File: src/rtl/id_ex_pipeline_reg.sv
// Decode-to-execute pipeline register: captures the decoder control word and operand data,
// with stall hold, flush/invalid-decode bubble insertion and a saturating bubble counter.
module id_ex_pipeline_reg #(
  parameter int unsigned DATA_WIDTH = 32,
  parameter int unsigned WIDTH_2    = 2,
  parameter int unsigned WIDTH_3    = 3,
  parameter int unsigned WIDTH_ALU  = 4,
  parameter int unsigned WIDTH_REG  = 5,
  parameter int unsigned WIDTH_CNT  = 16
) (
  input  logic                  clk,
  input  logic                  rst,
  input  logic                  stall_e,
  input  logic                  flush_e,
  input  logic                  valid_d,
  input  logic                  reg_write_d,
  input  logic                  mem_write_d,
  input  logic                  alu_src_d,
  input  logic                  branch_d,
  input  logic                  jump_d,
  input  logic                  jump_src_d,
  input  logic [WIDTH_2-1:0]    result_src_d,
  input  logic [WIDTH_ALU-1:0]  alu_control_d,
  input  logic [WIDTH_3-1:0]    funct3_d,
  input  logic [DATA_WIDTH-1:0] rd1_d,
  input  logic [DATA_WIDTH-1:0] rd2_d,
  input  logic [DATA_WIDTH-1:0] pc_d,
  input  logic [DATA_WIDTH-1:0] imm_ext_d,
  input  logic [DATA_WIDTH-1:0] pc_plus4_d,
  input  logic [WIDTH_REG-1:0]  rs1_d,
  input  logic [WIDTH_REG-1:0]  rs2_d,
  input  logic [WIDTH_REG-1:0]  rd_d,
  output logic                  valid_e,
  output logic                  reg_write_e,
  output logic                  mem_write_e,
  output logic                  alu_src_e,
  output logic                  branch_e,
  output logic                  jump_e,
  output logic                  jump_src_e,
  output logic [WIDTH_2-1:0]    result_src_e,
  output logic [WIDTH_ALU-1:0]  alu_control_e,
  output logic [WIDTH_3-1:0]    funct3_e,
  output logic [DATA_WIDTH-1:0] rd1_e,
  output logic [DATA_WIDTH-1:0] rd2_e,
  output logic [DATA_WIDTH-1:0] pc_e,
  output logic [DATA_WIDTH-1:0] imm_ext_e,
  output logic [DATA_WIDTH-1:0] pc_plus4_e,
  output logic [WIDTH_REG-1:0]  rs1_e,
  output logic [WIDTH_REG-1:0]  rs2_e,
  output logic [WIDTH_REG-1:0]  rd_e,
  output logic [WIDTH_CNT-1:0]  bubble_count
);

  logic load_bubble;
  logic cnt_max;

  // A bubble is loaded on flush, or on a normal load of an invalid decode slot.
  assign load_bubble = flush_e | (~stall_e & ~valid_d);
  assign cnt_max     = (bubble_count == {WIDTH_CNT{1'b1}});

  always_ff @(posedge clk) begin
    if (rst || load_bubble) begin
      valid_e       <= 1'b0;
      reg_write_e   <= 1'b0;
      mem_write_e   <= 1'b0;
      alu_src_e     <= 1'b0;
      branch_e      <= 1'b0;
      jump_e        <= 1'b0;
      jump_src_e    <= 1'b0;
      result_src_e  <= '0;
      alu_control_e <= '0;
      funct3_e      <= '0;
      rd1_e         <= '0;
      rd2_e         <= '0;
      pc_e          <= '0;
      imm_ext_e     <= '0;
      pc_plus4_e    <= '0;
      rs1_e         <= '0;
      rs2_e         <= '0;
      rd_e          <= '0;
    end else if (!stall_e) begin
      valid_e       <= valid_d;
      reg_write_e   <= reg_write_d;
      mem_write_e   <= mem_write_d;
      alu_src_e     <= alu_src_d;
      branch_e      <= branch_d;
      jump_e        <= jump_d;
      jump_src_e    <= jump_src_d;
      result_src_e  <= result_src_d;
      alu_control_e <= alu_control_d;
      funct3_e      <= funct3_d;
      rd1_e         <= rd1_d;
      rd2_e         <= rd2_d;
      pc_e          <= pc_d;
      imm_ext_e     <= imm_ext_d;
      pc_plus4_e    <= pc_plus4_d;
      rs1_e         <= rs1_d;
      rs2_e         <= rs2_d;
      rd_e          <= rd_d;
    end
  end

  // Saturating count of bubbles loaded since reset.
  always_ff @(posedge clk) begin
    if (rst) begin
      bubble_count <= '0;
    end else if (load_bubble && !cnt_max) begin
      bubble_count <= bubble_count + WIDTH_CNT'(1);
    end
  end

endmodule

File: config.mk
export PLATFORM = asap7
export DESIGN_NAME = id_ex_pipeline_reg
export DESIGN_NICKNAME = d
export VERILOG_FILES = /design/src/rtl/id_ex_pipeline_reg.sv
export SDC_FILE = /design/constraint.sdc
export NUM_CORES = 1
export LEC_CHECK = 0
export ABC_AREA = 1
export ABC_CLOCK_PERIOD_IN_PS = 460
export BUFFER_PORTS_ARGS = -buffer_cell BUFx4_ASAP7_75t_R
export CAP_MARGIN = 40
export CORE_AREA = 0.8 0.8 20.6 20.8
export CORNER = WC
export DETAILED_ROUTE_END_ITERATION = 8
export DIE_AREA = 0 0 21.4 21.6
export GPL_TIMING_DRIVEN = 0
export HOLD_SLACK_MARGIN = 8.0
export PLACE_DENSITY_LB_ADDON = 0.08
export SLEW_MARGIN = 20
export SYNTH_ARGS = -nofsm -noshare
export SYNTH_HDL_FRONTEND = slang
export SYNTH_SLANG_ARGS = --single-unit
export TNS_END_PERCENT = 50
File: constraint.sdc
# times in ps, capacitances in fF
create_clock -name clk -period 460 [get_ports clk]
set_clock_uncertainty 15 [all_clocks]
set_input_delay 46 -clock clk [delete_from_list [all_inputs] [get_ports clk]]
set_output_delay 46 -clock clk [all_outputs]
set_load 5 [all_outputs]
After elaboration in Yosys (flattened, before gate mapping)
Index checks and enable logic that the tools add are counted.
{"block": "classes", "addsub": 1, "eq_ne": 1, "bitwise_logic": 4, "reduce_logical": 3}
{"cell": "16-bit by 1-bit adder with 16-bit output (second input constant)", "count": 1}
{"cell": "16-bit == test (second input constant)", "count": 1}
{"cell": "1-bit NOT", "count": 2}
{"cell": "1-bit AND", "count": 1}
{"cell": "1-bit logical AND", "count": 1}
{"cell": "1-bit zero test", "count": 1}
{"cell": "1-bit logical OR", "count": 1}
{"cell": "1-bit bitwise OR", "count": 1}
{"block": "totals", "register_bits": 207, "inputBits": 195, "elab_cells": 28}

Longest topological paths before layout
Gate-level depths: netlist (run 1).
{"block": "logic_depth", "word_depth": 4, "depth_mapped": 8, "depth_no_buf": 8}

Least setup slack after synthesis (run 1)
Ideal clock, no wire load.
{"block": "synth_path", "kind": "register to register", "startpoint": "reg bubble_count[4]", "endpoint": "reg bubble_count[14]", "setup_time_ps": 29.5, "arrival_time_ps": 328.1, "path_slack_ps": 87.4, "path_stages_with_launch": 8, "path_buffers": 1, "path_cell_list": "DFFHQNx1 -> NOR2x1 -> NAND2x1 -> NOR2x2 -> AOI21x1 -> BUFx3 -> OAI21x1 -> NOR2x1"}
{"block": "synth_via", "elab_chain_len": 3, "elab_cells_between_ends": 4, "classes_between": "add/sub (1); eq/ne (1); reduce/logical (2)"}
{"element": "start: declaration", "line": "51", "source": "output logic [WIDTH_CNT-1:0] bubble_count"}
{"element": "start signal: assignment", "line": "108", "source": "bubble_count <= bubble_count + WIDTH_CNT'(1);"}
{"element": "branches (longest 3 deep; another with 16-bit by 1-bit adder with 16-bit output)"}
Parallel ways; which one is timed is not known.
A chain may end at the register's enable or synchronous reset.

Worst setup path after layout (run 1)
{"block": "layout_path", "startpoint": "reg bubble_count[3]", "endpoint": "reg bubble_count[4]"}
Same word-level chain as after synthesis.

==> results of run 1 <==
worst max-delay path, delay by kind of cell (launching register included):
family | cells | cell delay [ps]
AO/OA/AOI/OAI | 2 | 50
buffers and inverters | 2 | 86
flip-flops | 1 | 101
AND/OR/NAND/NOR | 4 | 144
stage by stage:
stage,util,cell area (µm²)
global route,0.578,228
detailed placement,0.457,180
global placement,0.457,180
CTS,0.537,212
finish,0.578,228
floorplan,-,135
sequential cells by signal (all words and copies together), names as in the netlist, 5 cells and up:
name and count:
pc_plus4_e 32, rd_e 5, bubble_count 16, rd1_e 32, pc_e 32, rs2_e 5, rd2_e 32, imm_ext_e 32
rs1_e 5
metal layers:
layer	global-route usage	up-vias	wire [µm]
M1	-	5454	-
M2	0.209	6363	1460
M3	0.188	673	1780
M4	0.0392	272	400
M5	0.0389	0	242
M6	0	0	0
M7	0	-	0
final cells by class:
| type | count | area (µm²) |
|---|---|---|
| fill | 2348 | 167 |
| buffer | 66 | 4.94 |
| inverter | 221 | 9.77 |
| sequential | 207 | 60.4 |
| timing repair buffer | 978 | 83.0 |
| multi-input combinational | 670 | 60.1 |
| tap | 148 | 4.32 |
| clock buffer | 42 | 5.86 |
what timing repair did:
item / CTS / global route
hold endpoints to repair: 206 / 75
hold buffers: 353 / 225
setup buffers: 0 / 0
worst paths after layout:
check,slack (ps),cells after the start,end
worst min register to register,87,2,valid_e
worst max register to register,39,8,bubble_count[4]
worst max-delay path,39,8,bubble_count[4]
worst min-delay path,18,5,bubble_count[11]
power by group through the flow:
stage	Combinational (mW)	Clock [mW]	Sequential, mW
final	0.231	0.326	0.445
after global routing	0.241	0.348	0.446
after CTS	0.204	0.332	0.445
after detailed placement	0.161	0	0.459
after global placement	0.162	0	0.459
after floorplan	0.0950	0	0.458
cell usage in the layout, fill, tap and decap left out:
cell / netlist / routed
BUFx2: 61 / 648
BUFx4: 0 / 403
NOR2x1: 224 / 224
INVx1: 218 / 218
DFFHQNx1: 207 / 207
AND2x2: 196 / 196
AO21x1: 193 / 193
BUFx8: 0 / 24
NAND2x1: 18 / 18
OAI21x1: 14 / 14
AOI21x1: 10 / 10
XOR2x2: 6 / 6
BUFx4f: 0 / 6
BUFx3: 4 / 4
OA21x2: 4 / 4
NOR2x2: 2 / 2
INVx2: 1 / 1
INVx3: 1 / 1
NAND2x2: 1 / 1
BUFx6f: 1 / 1
NAND3x1: 1 / 1
INVx5: 1 / 1
AOI211x1: 1 / 1
Yosys cell counts, drive strengths merged:
master and n:
AND2 196, AO21 193, AOI21 10, AOI211 1, BUF 66, DFFHQN 207
INV 221, NAND2 19, NAND3 1, NOR2 226, OA21 4, OAI21 14
XOR2 6
kinds of logic after synthesis:
family / Yosys count
xor gates and xnor gates: 6
buffers and inverters: 287
and+or+nand+nor: 442
DFF: 207
AOI/OAI and AO/OA: 222
==> results.json, run 1 <==
{
  "critPathMaxFanout": 10,
  "finalSetupTns_ps": 0,
  "drive_above_1_share": 0.594,
  "io_pins": 402,
  "die_x_um": 21.4,
  "syn_to_final_growth_pct": 68.9,
  "hold_slack_ps": 18.5,
  "grt_overflow": 0,
  "p_int_uw": 751,
  "worstPathCellList": "NOR2x1 -> NAND2x2 -> NOR2x2 -> AOI21x1 -> BUFx3 -> NAND2x1 -> AOI21x1 -> BUFx2",
  "post_cts_resized": 0,
  "synth_area_leaders": "DFFHQNx1 (45%), NOR2x1 (14%), AND2x2 (13%)",
  "drtPass1Iterations": 3,
  "drc": 0,
  "synthAdderAreaFrac": 0,
  "yosys.area_share.simple": 0.288,
  "clockPowerShare": 0.325,
  "yosys.area.top_type": "DFFHQNx1",
  "max_stage_delay_ps": 101,
  "place_ws_ps": 41.0,
  "sequentialPowerShare": 0.444,
  "nets": 2366,
  "critPathRequiredTime_ps": 568,
  "arrival_ps": 529,
  "drt_iter0_drc": 179,
  "port_buffers": 400,
  "tightest_slew_ps": 95.8,
  "drv_slew": 0,
  "antennaDiodeCount": 0,
  "num_vias": 12800,
  "grt_first_pass_wirelength_mm": 5.74,
  "place_hpwl_mm": 2.73,
  "cp_slowest_cell": "DFFHQNx1",
  "end_kind": "flip-flop",
  "cts-root-buf": "BUFx4",
  "cts_tree": "done",
  "ys_seq_elements": 207,
  "hp-class": "in2reg",
  "postRouteAntennaNets": 0,
  "finalHoldViolCount": 0,
  "relSlewSlack": 0.701,
  "post-place-cells": 1712,
  "sw_frac_of_total": 0.247,
  "crit_type": "reg2reg",
  "total_power_mw": 1.00,
  "gp_congestion": 0.553,
  "final_cells": 2332,
  "clkTransAtPathRegs_ps": 22,
  "cts_num_sinks": 207,
  "max_freq_mhz": 2380,
  "synth.net_count": 1359,
  "synth.distinct_cells": 20,
  "max-clock-path-buffers": 3,
  "grt_pass1_vias": 11800,
  "h-tree-depth": 1,
  "dieArea_um2": 462,
  "layout_setup_ws_ps": 39.0,
  "yosysWarnings": 1,
  "core_area_um2": 395,
  "synth_comb_area_leader": "simple AND/OR/NAND/NOR gates",
  "power_density_nw_per_um2": 4390,
  "die_h_um": 21.6,
  "cap_violations": 0,
  "syn_area_um2": 135,
  "start_kind": "flip-flop",
  "synthCells": 1164,
  "start_util": 0.342,
  "rows": 74,
  "setup_viol": 0,
  "finalCriticalPeriod_ps": 421,
  "cts_buffers": 27,
  "crit_path_start": "bubble_count[3]",
  "pwr-share-comb": 0.231,
  "ir_drop_mv": 1.72,
  "status": "completed",
  "clk_latency_ps": 142,
  "viasPerCell": 5.47,
  "rsz0062_at_grt": "no",
  "globalRouteTotalUtil": 0.0968,
  "synth-xor-area-share": 0.00712,
  "grt_start_max_net_pins": 13,
  "min_period_over_period": 0.915,
  "synth.top_cell.area_share": 0.446,
  "ys_seq_area_frac": 0.446,
  "path_common_cell": "AOI21x1",
  "leakagePower_nw": 3550,
  "avgSynthCellArea_um2": 0.116,
  "rr_startpoint": "bubble_count[3]",
  "p_switching_uw": 247,
  "hold_start": "stall_e",
  "drt-wirelength-per-cell_um": 1.66,
  "wirelength_mm": 3.88,
  "synth_compound_area_frac": 0.150
}
(Power assumes the default switching activity.)
==> inputs of run 2 (changes only) <==
- CORE_AREA: 0.8 0.8 20.6 20.8 -> 0.8 0.8 19.3 19.5
- DIE_AREA: 0 0 21.4 21.6 -> 0 0 20.1 20.3
==> results.json, run 2 (synthesized netlist as in run 1, its figures left out) <==
{
  "status": "completed",
  "grt_pass1_vias": 11700,
  "grt_overflow": 0,
  "nets": 2361,
  "cts_buffers": 27,
  "drive_above_1_share": 0.595,
  "rows": 69,
  "cts_num_sinks": 207,
  "clkTransAtPathRegs_ps": 24,
  "drv_slew": 0,
  "start_kind": "flip-flop",
  "num_vias": 12900,
  "port_buffers": 400,
  "die_x_um": 20.1,
  "wirelength_mm": 3.83,
  "viasPerCell": 5.54,
  "drtPass1Iterations": 4,
  "core_area_um2": 344,
  "holdPathEnd": "imm_ext_e[4]",
  "postRouteAntennaNets": 0,
  "grt_first_pass_wirelength_mm": 5.65,
  "reg2reg_depth": 8,
  "setup_viol": 0,
  "arrival_ps": 534,
  "leakagePower_nw": 3530,
  "place_area_um2": 180,
  "cts_tree": "done",
  "rr_startpoint": "bubble_count[4]",
  "ff2ff_setup_slack_ps": 39,
  "finalHoldViolCount": 0,
  "critPathMaxFanout": 10,
  "layout_commonest_cell": "BUFx2",
  "tightest_slew_ps": 93.2,
  "ir_drop_mv": 1.83,
  "post_cts_resized": 0,
  "gp_congestion": 0.569,
  "cap_violations": 0,
  "power_density_nw_per_um2": 4480,
  "crit_type": "reg2reg",
  "fill_cells": 1847,
  "post-place-cells": 1702,
  "cts-root-buf": "BUFx4",
  "reg2reg_to": "bubble_count[4]",
  "rsz0062_at_grt": "no",
  "drc": 0,
  "final_core_utilization": 0.664,
  "stdcell_area_um2": 228,
  "globalRouteTotalUtil": 0.106,
  "hold_path_depth": 5,
  "place_hpwl_mm": 2.59,
  "h-tree-depth": 1,
  "max_freq_mhz": 2380,
  "finalSetupTns_ps": 0,
  "relSlewSlack": 0.709,
  "antennaDiodeCount": 0,
  "syn_to_final_growth_pct": 68.9,
  "dieArea_um2": 408,
  "drt-wirelength-per-cell_um": 1.65,
  "layout_setup_ws_ps": 39.1,
  "finalCriticalPeriod_ps": 421,
  "end_kind": "flip-flop",
  "place_ws_ps": 46.8,
  "io_pins": 402,
  "hold_slack_ps": 16.4,
  "drt_iter0_drc": 150,
  "hp-class": "in2reg",
  "final_cells": 2323,
  "postCtsSetupBuffers": 0,
  "min_period_over_period": 0.915,
  "die_h_um": 20.3,
  "hold_start": "imm_ext_d[4]",
  "critPathRequiredTime_ps": 573,
  "start_util": 0.393,
  "clk_latency_ps": 142,
  "total_power_mw": 1.02,
  "grt_start_max_net_pins": 13,
  "max-clock-path-buffers": 3,
  "final_cell_mix": "BUFx2 (647), BUFx4 (403), NOR2x1 (224)"
}
[run 2: report_power, final]
part	internal, mW	switching [mW]	total, mW
registers	0.436	0.00900	0.445
logic	0.134	0.0926	0.230
clock network	0.198	0.149	0.347
[run 2: metal layers]
layer	vias to the layer above	global-route usage	routed length, µm
M1	5450	-	-
M2	6441	0.229	1370
M3	720	0.213	1850
M4	267	0.0375	387
M5	0	0.0381	229
M6	0	0	0
M7	-	0	0
[run 2: critical path, cell delays in order, from the launching register on]
cell      delay [ps]
DFFHQNx1         111
NOR2x1            42
NAND2x1           37
NOR2x2            39
AOI21x1           31
BUFx3             55
NAND2x1           24
AOI21x1           18
BUFx2             31
[run 2: what timing repair did]
item,4_1_cts,5_1_grt
hold endpoints to repair,206,113
setup endpoints to repair,0,0
hold buffers,353,220
[run 2: worst max-delay path by stage]
stage / start / to / slack, ps / depth (start not counted)
global placement: stall_e / rd_e[4] / 49 / 7
finish: bubble_count[4] / bubble_count[4] / 39 / 8
floorplan: bubble_count[4] / bubble_count[14] / 87 / 7
global route: bubble_count[4] / bubble_count[4] / 17 / 8
detailed placement: stall_e / rd_e[4] / 47 / 7
CTS: bubble_count[4] / bubble_count[4] / 40 / 8
[run 2: layout make-up]
type                            count  area (µm²)  share of cell area
Timing Repair Buffer              973        82.6               0.362
Tap cell                          138        4.02              0.0176
Inverter                          221        9.77              0.0428
Clock buffer                       47        6.44              0.0282
Clock inverter                      1      0.0729            0.000319
Sequential cell                   207        60.4               0.264
Buffer                             66        4.94              0.0216
Multi-Input combinational cell    670        60.1               0.263
==> inputs of run 3 (changes only) <==
- CORE_AREA: 0.8 0.8 19.3 19.5 -> 1.5 1.5 20 20.2
- DIE_AREA: 0 0 20.1 20.3 -> 0 0 21.5 21.7
==> results.json, run 3 (synthesized netlist as in run 1, its figures left out) <==
{
  "postCtsSetupBuffers": 0,
  "ir_drop_mv": 1.57,
  "path_buf_inv": 2,
  "io_pins": 402,
  "antennaDiodeCount": 0,
  "cts_tree": "done",
  "drive_above_1_share": 0.595,
  "post-place-cells": 1700,
  "max_freq_mhz": 2360,
  "place_ws_ps": 49.6,
  "dieArea_um2": 467,
  "grt_first_pass_wirelength_mm": 6.06,
  "seq_area_um2": 60.4,
  "die_x_um": 21.5,
  "wirelength_mm": 4.27,
  "cts_num_sinks": 207,
  "critPathRequiredTime_ps": 570,
  "die_h_um": 21.7,
  "clk_latency_ps": 144,
  "h-tree-depth": 1,
  "rsz0062_at_grt": "no",
  "stdcell_area_um2": 229,
  "core_area_um2": 339,
  "critPathMaxFanout": 10,
  "cts-root-buf": "BUFx4",
  "place_hpwl_mm": 2.94,
  "start_kind": "flip-flop",
  "status": "completed",
  "syn_to_final_growth_pct": 69.2,
  "final_cells": 2326,
  "place_area_um2": 180,
  "finalSetupTns_ps": 0,
  "max_stage_delay_ps": 102,
  "leakagePower_nw": 3560,
  "fill_cells": 1814,
  "drt_iter0_drc": 126,
  "finalHoldViolCount": 0,
  "multi_input_area_um2": 60.1,
  "min_period_over_period": 0.920,
  "cts_buffers": 27,
  "nets": 2367,
  "cap_violations": 0,
  "viasPerCell": 5.61,
  "setup_viol": 0,
  "postCtsHoldBufs": 351,
  "relSlewSlack": 0.704,
  "globalRouteTotalUtil": 0.101,
  "cpLargestDelayFamily": "simple AND/OR/NAND/NOR gates",
  "cp_slowest_cell": "DFFHQNx1",
  "final_cell_mix": "BUFx2 (646), BUFx4 (403), NOR2x1 (224)",
  "power_density_nw_per_um2": 4510,
  "grt_start_max_net_pins": 14,
  "rows": 68,
  "post_cts_resized": 0,
  "postRouteAntennaNets": 0,
  "grt_pass1_vias": 11600,
  "start_util": 0.399,
  "arrival_ps": 533,
  "max-clock-path-buffers": 3,
  "clkTransAtPathRegs_ps": 23,
  "layout_commonest_cell": "BUFx2",
  "drtPass1Iterations": 4,
  "end_kind": "flip-flop",
  "grt_overflow": 0,
  "gp_congestion": 0.575,
  "worstPathCellList": "NOR2x2 -> NAND2x2 -> NOR2x2 -> AOI21x1 -> BUFx3 -> NAND2x1 -> AOI21x1 -> BUFx2",
  "drv_slew": 0,
  "drt-wirelength-per-cell_um": 1.83,
  "tightest_slew_ps": 94.7,
  "num_vias": 13100,
  "hp-class": "in2reg",
  "port_buffers": 400,
  "total_power_mw": 1.03,
  "layout_setup_ws_ps": 36.9,
  "crit_type": "reg2reg",
  "drc": 0,
  "finalCriticalPeriod_ps": 423
}
## run 3: cell count changes in the layout (fill, tap and decap cells not counted)
cell    before  now
BUFx4f       5   12
BUFx10       2    1
BUFx2      647  646
## run 3: layer usage
layer  wire [µm]  up-vias  global-route usage
M1             -     5461                   -
M2          1520     6531               0.209
M3          2040      777               0.199
M4           440      285              0.0402
M5           273        0              0.0453
M6             0        0                   0
M7             0        -                   0
## run 3: per-stage QoR
step / hold WS [ps] / util
after floorplan: 62.4 / -
after global placement: 70.9 / 0.531
after detailed placement: 70.0 / 0.531
after CTS: -47.9 / 0.626
after global routing: 9.64 / 0.675
final: 16.5 / 0.675
## run 3: worst paths after layout
| path | start | endpoint | slack [ps] | depth (start not counted) |
|---|---|---|---|---|
| min reg2reg | valid_e | valid_e | 87 | 2 |
| min | flush_e | bubble_count[11] | 17 | 6 |
| max | bubble_count[1] | bubble_count[4] | 37 | 8 |
| max reg2reg | bubble_count[1] | bubble_count[4] | 37 | 8 |
## run 3: cell type report
| cell class | instances | area share |
|---|---|---|
| plain buffers | 66 | 0.0216 |
| clock buffers | 46 | 0.0286 |
| clock inverters | 1 | 0.000319 |
| inverters | 221 | 0.0427 |
| multi-input cells | 670 | 0.263 |
| flip-flops and latches | 207 | 0.264 |
| well taps | 136 | 0.0173 |
| repair buffers | 979 | 0.363 |
## run 3: tightest hold or removal path, stage by stage
cell     delay, ps
BUFx4           27
INVx1           10
OA21x2          28
AOI21x1         18
BUFx3           44
AOI21x1         21
## run 3: power breakdown
part / switching (mW) / internal [mW]
logic: 0.0942 / 0.136
registers: 0.00900 / 0.436
clock network: 0.152 / 0.201
total: 0.256 / 0.773
